File: config.mk
export PLATFORM = asap7
export DESIGN_NAME = turn_ctrl
export DESIGN_NICKNAME = d
export VERILOG_FILES = /design/src/rtl/ttt_pkg.sv /design/src/rtl/edge_det.sv /design/src/rtl/turn_ctrl.sv
export SDC_FILE = /design/constraint.sdc
export NUM_CORES = 1
export LEC_CHECK = 0
export ABC_AREA = 1
export BUFFER_PORTS_ARGS = -buffer_cell BUFx4_ASAP7_75t_R
export CORE_MARGIN = 2
export CORE_UTILIZATION = 40
export CORNER = TC
export CTS_CLUSTER_DIAMETER = 20
export DETAILED_ROUTE_END_ITERATION = 10
export SLEW_MARGIN = 20
export SYNTH_ARGS = -nofsm -noshare
export SYNTH_HDL_FRONTEND = slang
export SYNTH_SLANG_ARGS = --single-unit
File: constraint.sdc
# times in ps, capacitances in fF
create_clock -name clk -period 270 [get_ports clk]
set_clock_uncertainty 20 [all_clocks]
set_input_delay 54 -clock clk [delete_from_list [all_inputs] [get_ports clk]]
set_output_delay 54 -clock clk [all_outputs]
set_load 10 [all_outputs]
File: src/rtl/ttt_pkg.sv
// Shared types for the tic-tac-toe move controller and its board consumers.
// Board vectors are [0:8] so that cell i is bit [i] and cell 0 is the MSB.
// Cell indices are 4 bits wide; codes 9..15 are rejected as illegal moves.
package ttt_pkg;
   localparam int NCELLS = 9;

   typedef logic [3:0] cell_idx_t;
   typedef logic [0:8] board_t;
   typedef enum logic [1:0] {PLAY_A, PLAY_B, EVAL, DONE} turn_state_t;

   localparam cell_idx_t   LAST_CELL = 4'd8;
   localparam logic [3:0]  MAX_MOVES = 4'd9;
endpackage

File: src/rtl/edge_det.sv
// Rising-edge detector for a synchronous level input.
// Latency: rise is combinational with the cycle in which the input first reads high.
// No backpressure; the delayed copy clears on reset, so a level held through reset counts once.
module edge_det (
   input  logic clk,
   input  logic rst,
   input  logic in,
   output logic rise
);
   logic in_q;

   // Delayed copy of the input for edge comparison
   always_ff @(posedge clk or posedge rst) begin
      if (rst) in_q <= 1'b0;
      else     in_q <= in;
   end

   assign rise = in & ~in_q;
endmodule

File: src/rtl/turn_ctrl.sv
// Tic-tac-toe move controller: alternates players, rejects bad cells, stops on win or full board.
// Latency: a legal move updates the board at the sampling edge; the next turn begins one edge later.
// No backpressure; moves arriving during EVAL or DONE are dropped without flagging illegal.
module turn_ctrl
   import ttt_pkg::*;
(
   input  logic       clk,
   input  logic       rst,
   input  cell_idx_t  sel,
   input  logic       place,
   input  logic       new_game,
   input  logic       wina,
   input  logic       winb,
   output board_t     inp1,
   output board_t     inp2,
   output logic       turn,
   output logic       illegal,
   output logic       game_over,
   output logic       draw,
   output logic [3:0] move_cnt
);
   turn_state_t state, state_nxt;
   board_t      inp1_nxt, inp2_nxt;
   logic [3:0]  cnt_nxt;
   logic        mover, mover_nxt;
   logic        starter, starter_nxt;
   logic        illegal_nxt, over_nxt, draw_nxt;
   logic        go, ng_rise, occupied;

   edge_det u_place_edge (.clk(clk), .rst(rst), .in(place),    .rise(go));
   edge_det u_ng_edge    (.clk(clk), .rst(rst), .in(new_game), .rise(ng_rise));

   // State, board and status registers
   always_ff @(posedge clk or posedge rst) begin
      if (rst) begin
         state     <= PLAY_A;
         inp1      <= '0;
         inp2      <= '0;
         move_cnt  <= 4'd0;
         mover     <= 1'b0;
         starter   <= 1'b0;
         illegal   <= 1'b0;
         game_over <= 1'b0;
         draw      <= 1'b0;
      end else begin
         state     <= state_nxt;
         inp1      <= inp1_nxt;
         inp2      <= inp2_nxt;
         move_cnt  <= cnt_nxt;
         mover     <= mover_nxt;
         starter   <= starter_nxt;
         illegal   <= illegal_nxt;
         game_over <= over_nxt;
         draw      <= draw_nxt;
      end
   end

   // Next-state, move acceptance and end-of-game evaluation
   always_comb begin
      state_nxt   = state;
      inp1_nxt    = inp1;
      inp2_nxt    = inp2;
      cnt_nxt     = move_cnt;
      mover_nxt   = mover;
      starter_nxt = starter;
      illegal_nxt = 1'b0;
      over_nxt    = game_over;
      draw_nxt    = draw;

      // Out-of-range indices never touch the board vectors
      occupied = 1'b0;
      if (sel <= LAST_CELL) occupied = inp1[sel] | inp2[sel];

      if (new_game) begin
         // Clears every cycle while held; the opening player flips only once per press
         inp1_nxt    = '0;
         inp2_nxt    = '0;
         cnt_nxt     = 4'd0;
         over_nxt    = 1'b0;
         draw_nxt    = 1'b0;
         starter_nxt = starter ^ ng_rise;
         state_nxt   = starter_nxt ? PLAY_B : PLAY_A;
      end else begin
         case (state)
            PLAY_A, PLAY_B: begin
               if (go) begin
                  if (sel > LAST_CELL || occupied) begin
                     illegal_nxt = 1'b1;
                  end else begin
                     if (state == PLAY_A) inp1_nxt[sel] = 1'b1;
                     else                 inp2_nxt[sel] = 1'b1;
                     cnt_nxt   = (move_cnt == MAX_MOVES) ? move_cnt : move_cnt + 4'd1;
                     mover_nxt = (state == PLAY_B);
                     state_nxt = EVAL;
                  end
               end
            end
            EVAL: begin
               // Win flags come back from the evaluator during this single cycle
               if (wina || winb || move_cnt == MAX_MOVES) begin
                  state_nxt = DONE;
                  over_nxt  = 1'b1;
                  draw_nxt  = ~wina & ~winb & (move_cnt == MAX_MOVES);
               end else begin
                  state_nxt = mover ? PLAY_A : PLAY_B;
               end
            end
            default: ;
         endcase
      end
   end

   // Player indicator: who moves next, or who made the final move once the game is over
   always_comb begin
      case (state)
         PLAY_A:  turn = 1'b0;
         PLAY_B:  turn = 1'b1;
         EVAL:    turn = ~mover;
         default: turn = mover;
      endcase
   end
endmodule

==> key figures, run 1 <==
Timing
  • Fin. Hold Viols: 0
  • Fmax: 3.20 GHz
  • Fin crit period: 313 ps
  • Worst Tran Pin Value: 123 ps
  • Rel. slew slack: 61.4%
  • Hold slack: 4.00 ps
  • RSZ-0062 raised after global routing: true
  • Final setup fails: 12
  • Final setup margin: -42.8 ps
  • Final period utilization: 116%
  • Max-slew violations: 0

Job
  • Maxcap violations: 0

Final layout
  • Final net count: 345
  • Ant. Diodes: 0
  • Syn-to-layout area delta: 46.7%
  • Post-layout utilization of the core: 60.6%
  • Share of cells above drive strength 1: 42.1%
  • Post-route design area: 43.0 um^2

Power and ir drop
  • Int Pwr: 0.188 mW
  • Pwr/cell area: 7460 mW/mm^2
  • Total Power: 0.321 mW
  • Sw Pwr: 0.133 mW
  • IR drop worst, VDD: 2.85 mV
  • Comb power frac: 40.6%
  • Pleak: 37.3 nW
  • Clock power frac: 29.0%
  • Flop pwr share: 30.4%
  • Sw Ratio: 41.4%

Synthesis
  • Cell variety after synth: 22
  • Syn Inst Count: 219
  • Post-synthesis instance area: 29.3 um^2
  • Synth Warn #: 1
  • Top-area cell type share of the netlist area: 40.1%
  • Register area share after synthesis: 40.1%
  • Synth area leader: DFFASRHQNx1
  • Top post-synthesis cells by area: DFFASRHQNx1 (40%), NAND3x1 (11%), AOI21x1 (9.6%)
  • Seq cells post-synth: 31
  • Syn avg cell area: 0.134 um^2

Clock network
  • CTS tree: done
  • CTS H-tree depth: 2
  • Num CTS Buffers: 5
  • CTS Buffer Depth: 2
  • Worst-Skew Late Latency: 51 ps
  • Reg clk slew, reported paths: 31 ps
  • Clock Root Buffer: BUFx2
  • Clock Sinks: 31

Routing
  • Initial drt markers: 55
  • Vias/cell: 5.37
  • Wire length on M2: 241 um
  • Drt wl/cell: 1.50 um
  • Final antenna-violating net count: 0
  • Post-detailed-route DRC marker count: 0
  • Drt total wl: 594 um
  • Total number of vias: 2131
  • WL M3: 277 um
  • 1st-pass router iterations: 3
  • WL M4: 50 um

Die
  • Die H: 12.6 um
  • I/O pins: 36
  • Initial Util: 41.3%
  • Die W: 12.6 um
  • Die ar.: 158 um^2
  • # rows: 31
  • Core Area: 71.0 um^2

Critical path
  • Register-to-register path setup slack: -9 ps
  • Bufs and invs on worst path: 2
  • Worst Path Arrival: 239 ps
  • Crit path required time: 196 ps
  • Crit Path Class: flip-flop to output port
  • Worst flop-to-flop path startpoint: inp1[6]$_DFFE_PP0P_
  • R2R Path End: inp1[1]$_DFFE_PP0P_
  • Nature of the critical path endpoint: output port
  • Crit-path max cell delay: 74 ps
  • Top delay family on crit path: flip-flops
  • R2R cell count: 10
  • Crit-path slowest cell: DFFASRHQNx1
  • CP cell instances: INVx1, NOR2x1, OA21x2, AO21x2, BUFx6f
  • WP depth: 5
  • CP Launch Type: flip-flop
  • CP Max Fanout: 3

Global route
  • Largest net degree at the start of global routing: 32
  • First-pass GRT wire length: 989 um
  • Grt ovf: 0
  • Gr usage total: 4.72%
  • Vias in the first global route: 2044

Status
  • Status: finished, violations left
  • Failing checks: negative setup slack

Placed design
  • IO buf count: 35
  • Final HPWL DP: 477 um
  • Cell Area, Placed: 39.8 um^2
  • Gpl congestion: 0.527

Min path
  • Hold Path Stages: 2
  • Min-delay src: place
  • Hold endpoint: u_place_edge.in_q$_DFF_PP0_
  • Worst hold-check path type: primary input to flip-flop
==> power by group through the flow <==
stage	clock network [mW]	registers (mW)	logic (mW)
CTS	0.0942	0.0975	0.129
detailed placement	0	0.100	0.115
floorplan	0	0.101	0.0823
global placement	0	0.100	0.115
finish	0.0931	0.0974	0.130
global route	0.0983	0.0979	0.136
==> cells in the final DEF, fill, tap and decap left out, drive strengths merged, types with 4 or more instances in the layout <==
cell	Yosys	routed
AND2	14	14
INV	46	46
OA21	6	6
OAI21	12	12
NAND2	23	23
AOI21	24	24
NOR2	21	21
NAND3	20	20
AND3	4	4
OR3	5	5
DFFASRHQN	31	31
AO21	4	4
BUF	6	92
TIEHI	1	31
==> per-stage QoR <==
| step | setup slack [ps] | TNS [ps] | std cells |
|---|---|---|---|
| 6_report | -42.8 | -111 | 397 |
| 5_1_grt | -52.5 | -294 | 397 |
| 4_1_cts | -42.7 | -123 | 396 |
| 3_5_place_dp | -41.9 | -948 | 385 |
| 3_3_place_gp | -41.2 | -887 | 385 |
| 2_1_floorplan | -17.7 | -260 | 249 |
==> timing repair <==
item / CTS / global route
resized for setup: 17 / 15
setup buffers: 3 / 2
setup endpoints to repair: 21 / 31
pin swaps: 28 / 21
endpoints found under the hold margin: 1 / 0
hold buffers: 1 / 0
==> routing by layer <==
metal / global-route usage (%) / share of wire (%)
M7: 0 / 0
M6: 0 / 0
M5: 1.56 / 4.0
M4: 2.21 / 8.4
M3: 8.70 / 47
M2: 10.7 / 41
==> registers in the layout, indices dropped and copies added, names as in the netlist <==
| register | cells |
|---|---|
| draw | 1 |
| game_over | 1 |
| illegal | 1 |
| inp1 | 9 |
| inp2 | 9 |
| move_cnt | 4 |
| mover | 1 |
| starter | 1 |
| state | 2 |
| u_ng_edge.in_q | 1 |
| u_place_edge.in_q | 1 |
==> synth_stat cells <==
library cell,instances
BUFx6f,1
NAND2x2,1
INVx1,43
AOI21x1,24
OR3x1,5
INVx2,3
NOR2x2,1
NOR3x2,1
OAI21x1,12
AND3x1,3
AND3x4,1
OA21x2,6
DFFASRHQNx1,31
NAND2x1,22
AND2x2,14
TIEHIx1,1
NOR3x1,1
AO21x1,4
BUFx4,1
NAND3x1,20
BUFx2,4
NOR2x1,20
==> cell type report <==
type	count	area (um^2)
tie	31	1.36
tap	62	1.81
clock buffer	7	0.744
inverter	46	2.17
multi-input combinational	135	16.6
fill	394	28.0
sequential	31	11.8
timing repair buffer	85	8.53
==> how the worst max path moves through the flow <==
stage                               startpoint                      end  slack [ps]
final                     state[1]$_DFFE_PP0P_                     turn         -43
after global routing      state[1]$_DFFE_PP0P_                     turn         -53
after CTS                 state[1]$_DFFE_PP0P_                     turn         -43
after detailed placement                sel[0]      inp1[1]$_DFFE_PP0P_         -42
after global placement                  sel[0]      inp1[5]$_DFFE_PP0P_         -41
after floorplan            inp1[0]$_DFFE_PP0P_  move_cnt[0]$_DFFE_PP0P_         -18
==> worst register-to-register path, stage delays in order (launching register included) <==
cell,delay (ps)
DFFASRHQNx1,67
NAND2x1,23
NAND2x1,13
NAND2x1,16
OAI21x1,16
NAND2x2,21
BUFx6f,21
NOR3x2,14
BUFx6f,32
NAND3x2,17
AOI21x1,15
==> logic make-up after synthesis <==
| family | Yosys count | share of synthesized area [%] |
|---|---|---|
| AO/OA/AOI/OAI | 46 | 17.6 |
| buffers and inverters | 52 | 8.86 |
| AND/OR/NAND/NOR | 89 | 33.3 |
| other | 1 | 0.149 |
| flip-flops | 31 | 40.1 |
No activity file was read; power rests on OpenSTA's default activity.
==> run 2, diff against run 1 <==
--- a/config.mk
+++ b/config.mk
@@ -10,6 +10,7 @@
 export CORE_MARGIN = 2
 export CORE_UTILIZATION = 40
 export CORNER = TC
+export CTS_BUF_LIST = BUFx16f_ASAP7_75t_R
 export CTS_CLUSTER_DIAMETER = 20
 export DETAILED_ROUTE_END_ITERATION = 10
 export SLEW_MARGIN = 20
==> key figures, run 2 (synthesis gave the netlist of run 1 again) <==
Status
  • Failing checks: negative setup slack (unchanged)
  • Status: finished, violations left (unchanged)

Timing
  • Fmax: 3.40 GHz (was 3.20 GHz)
  • RSZ-0062 raised after global routing: true (unchanged)
  • Rel. slew slack: 61.2% (was 61.4%)
  • Max-slew violations: 0 (unchanged)
  • Worst Tran Pin Value: 124 ps (was 123 ps)
  • Hold slack: 5.84 ps (was 4.00 ps)
  • Fin. Hold Viols: 0 (unchanged)
  • Fin crit period: 294 ps (was 313 ps)
  • Final setup margin: -23.9 ps (was -42.8 ps)
  • Final period utilization: 109% (was 116%)
  • Final setup fails: 11 (was 12)

Critical path
  • Crit Path Class: flip-flop to output port (unchanged)
  • Register-to-register path setup slack: -6 ps (was -9 ps)
  • Nature of the critical path endpoint: output port (unchanged)
  • CP Launch Type: flip-flop (unchanged)
  • CP Max Fanout: 3 (unchanged)
  • R2R Path End: inp1[5]$_DFFE_PP0P_ (was inp1[1]$_DFFE_PP0P_)
  • Crit path to: turn (unchanged)
  • R2R cell count: 10 (unchanged)
  • Worst flop-to-flop path startpoint: inp2[7]$_DFFE_PP0P_ (was inp1[6]$_DFFE_PP0P_)
  • Worst Path Arrival: 220 ps (was 239 ps)
  • Worst Setup SP: state[1]$_DFFE_PP0P_ (unchanged)
  • Crit path required time: 196 ps (about the same)

Routing
  • Total number of vias: 2126 (was 2131)
  • Drt total wl: 597 um (was 594 um)
  • Wire length on M2: 243 um (was 241 um)
  • WL M3: 280 um (was 277 um)
  • Drt wl/cell: 1.51 um (was 1.50 um)
  • Uppermost routed layer: M5 (unchanged)
  • 1st-pass router iterations: 3 (unchanged)
  • Final antenna-violating net count: 0 (unchanged)
  • WL M4: 49 um (was 50 um)
  • Vias/cell: 5.37 (about the same)
  • Post-detailed-route DRC marker count: 0 (unchanged)
  • Initial drt markers: 48 (was 55)

Die
  • Die W: 12.6 um (unchanged)
  • Core Area: 71.0 um^2 (unchanged)
  • Die ar.: 158 um^2 (unchanged)
  • Initial Util: 41.3% (unchanged)
  • Die H: 12.6 um (unchanged)
  • # rows: 31 (unchanged)
  • I/O pins: 36 (unchanged)

Final layout
  • Commonest non-fill, non-tap cell in the layout: BUFx3 (unchanged)
  • Ant. Diodes: 0 (unchanged)
  • Post-layout utilization of the core: 61.5% (was 60.6%)
  • Share of cells above drive strength 1: 41.9% (was 42.1%)
  • Final net count: 344 (was 345)
  • Largest registers: inp1 (9), inp2 (9), move_cnt (4) (unchanged)
  • Commonest cells after routing, fill and taps aside: BUFx3 (44), INVx1 (37), BUFx4 (34) (was BUFx3 (43), INVx1 (37), DFFASRHQNx1 (31), TIEHIx1 (31))
  • Syn-to-layout area delta: 48.9% (was 46.7%)
  • Finished Layout Cells: 396 (was 397)

Placed design
  • IO buf count: 35 (unchanged)
  • Placed cells: 385 (unchanged)
  • Final HPWL DP: 477 um (unchanged)
  • Dpl ws: -41.9 ps (unchanged)
  • Gpl congestion: 0.527 (unchanged)

Clock network
  • Num CTS Buffers: 5 (unchanged)
  • Reg clk slew, reported paths: 10 ps (was 31 ps)
  • CTS Buffer Depth: 2 (unchanged)
  • CTS H-tree depth: 2 (unchanged)
  • Clock Root Buffer: BUFx16f (was BUFx2)
  • CTS tree: done (unchanged)
  • Clock Sinks: 31 (unchanged)
  • CTS Hold Bufs: 0 (was 1)
  • Worst-Skew Late Latency: 39 ps (was 51 ps)

Global route
  • Vias in the first global route: 2048 (was 2044)
  • First-pass GRT wire length: 988 um (was 989 um)
  • Gr usage total: 4.73% (was 4.72%)
  • Grt ovf: 0 (unchanged)
  • Largest net degree at the start of global routing: 32 (unchanged)

Power and ir drop
  • Pleak: 38.3 nW (was 37.3 nW)
  • Pwr/cell area: 9550 mW/mm^2 (was 7460 mW/mm^2)
  • Total Power: 0.417 mW (was 0.321 mW)
  • IR drop worst, VDD: 4.18 mV (was 2.85 mV)

Min path
  • Worst hold-check path type: primary input to flip-flop (unchanged)
  • Min-delay src: place (unchanged)

Job
  • Maxcap violations: 0 (unchanged)
[run 2: cell types whose count changed in the layout (fill, tap and decap cells not counted)]
cell	before	now
BUFx2	6	0
BUFx10	1	0
BUFx6f	9	6
BUFx8	1	0
BUFx4	24	34
BUFx4f	8	0
INVx2	7	9
BUFx3	43	44
BUFx16f	0	5
[run 2: report_power, final]
| part | total (mW) | internal [mW] | switching (mW) |
|---|---|---|---|
| Combinational | 0.129 | 0.0484 | 0.0802 |
| Clock | 0.189 | 0.129 | 0.0600 |
| Sequential | 0.0989 | 0.0933 | 0.00559 |
| Total | 0.417 | 0.271 | 0.146 |
[run 2: repair_timing]
item,4_1_cts,5_1_grt
hold endpoints to repair,0,0
endpoints found under the setup margin,16,17
setup buffers,2,2
pin swaps,23,16
resized for setup,14,4
[run 2: area by class of cell]
| class | count | area, um^2 |
|---|---|---|
| Fill cell | 384 | 27.3 |
| Multi-Input combinational cell | 135 | 16.6 |
| Sequential cell | 31 | 11.8 |
| Timing Repair Buffer | 84 | 8.19 |
| Inverter | 46 | 2.17 |
| Tap cell | 62 | 1.81 |
| Clock buffer | 5 | 1.60 |
| Tie cell | 31 | 1.36 |
| Clock inverter | 2 | 0.117 |
[run 2: critical path, stage by stage (launching register included)]
cell,delay (ps)
DFFASRHQNx1,68
INVx1,22
NOR2x1,17
OA21x2,25
AO21x2,26
BUFx6f,22
[run 2: metal layers]
metal | global-route usage, % | up-vias
M1 | - | 865
M2 | 10.5 | 1168
M3 | 8.85 | 70
M4 | 2.18 | 23
M5 | 1.66 | 0
M6 | 0 | 0
M7 | 0 | -
[run 2: worst min path at each step]
| stage | to | cells after the start |
|---|---|---|
| global route | u_place_edge.in_q$_DFF_PP0_ | 1 |
| finish | u_place_edge.in_q$_DFF_PP0_ | 1 |
| floorplan | u_ng_edge.in_q$_DFF_PP0_ | 0 |
| CTS | u_place_edge.in_q$_DFF_PP0_ | 1 |
| global placement | game_over$_DFFE_PP0P_ | 1 |
| detailed placement | game_over$_DFFE_PP0P_ | 1 |
[run 2: stage by stage]
| step | TNS (ps) | area, um^2 |
|---|---|---|
| floorplan | -260 | 30.7 |
| global placement | -887 | 39.8 |
| detailed placement | -948 | 39.8 |
| CTS | -78.5 | 43.2 |
| global route | -181 | 43.6 |
| finish | -64.1 | 43.6 |
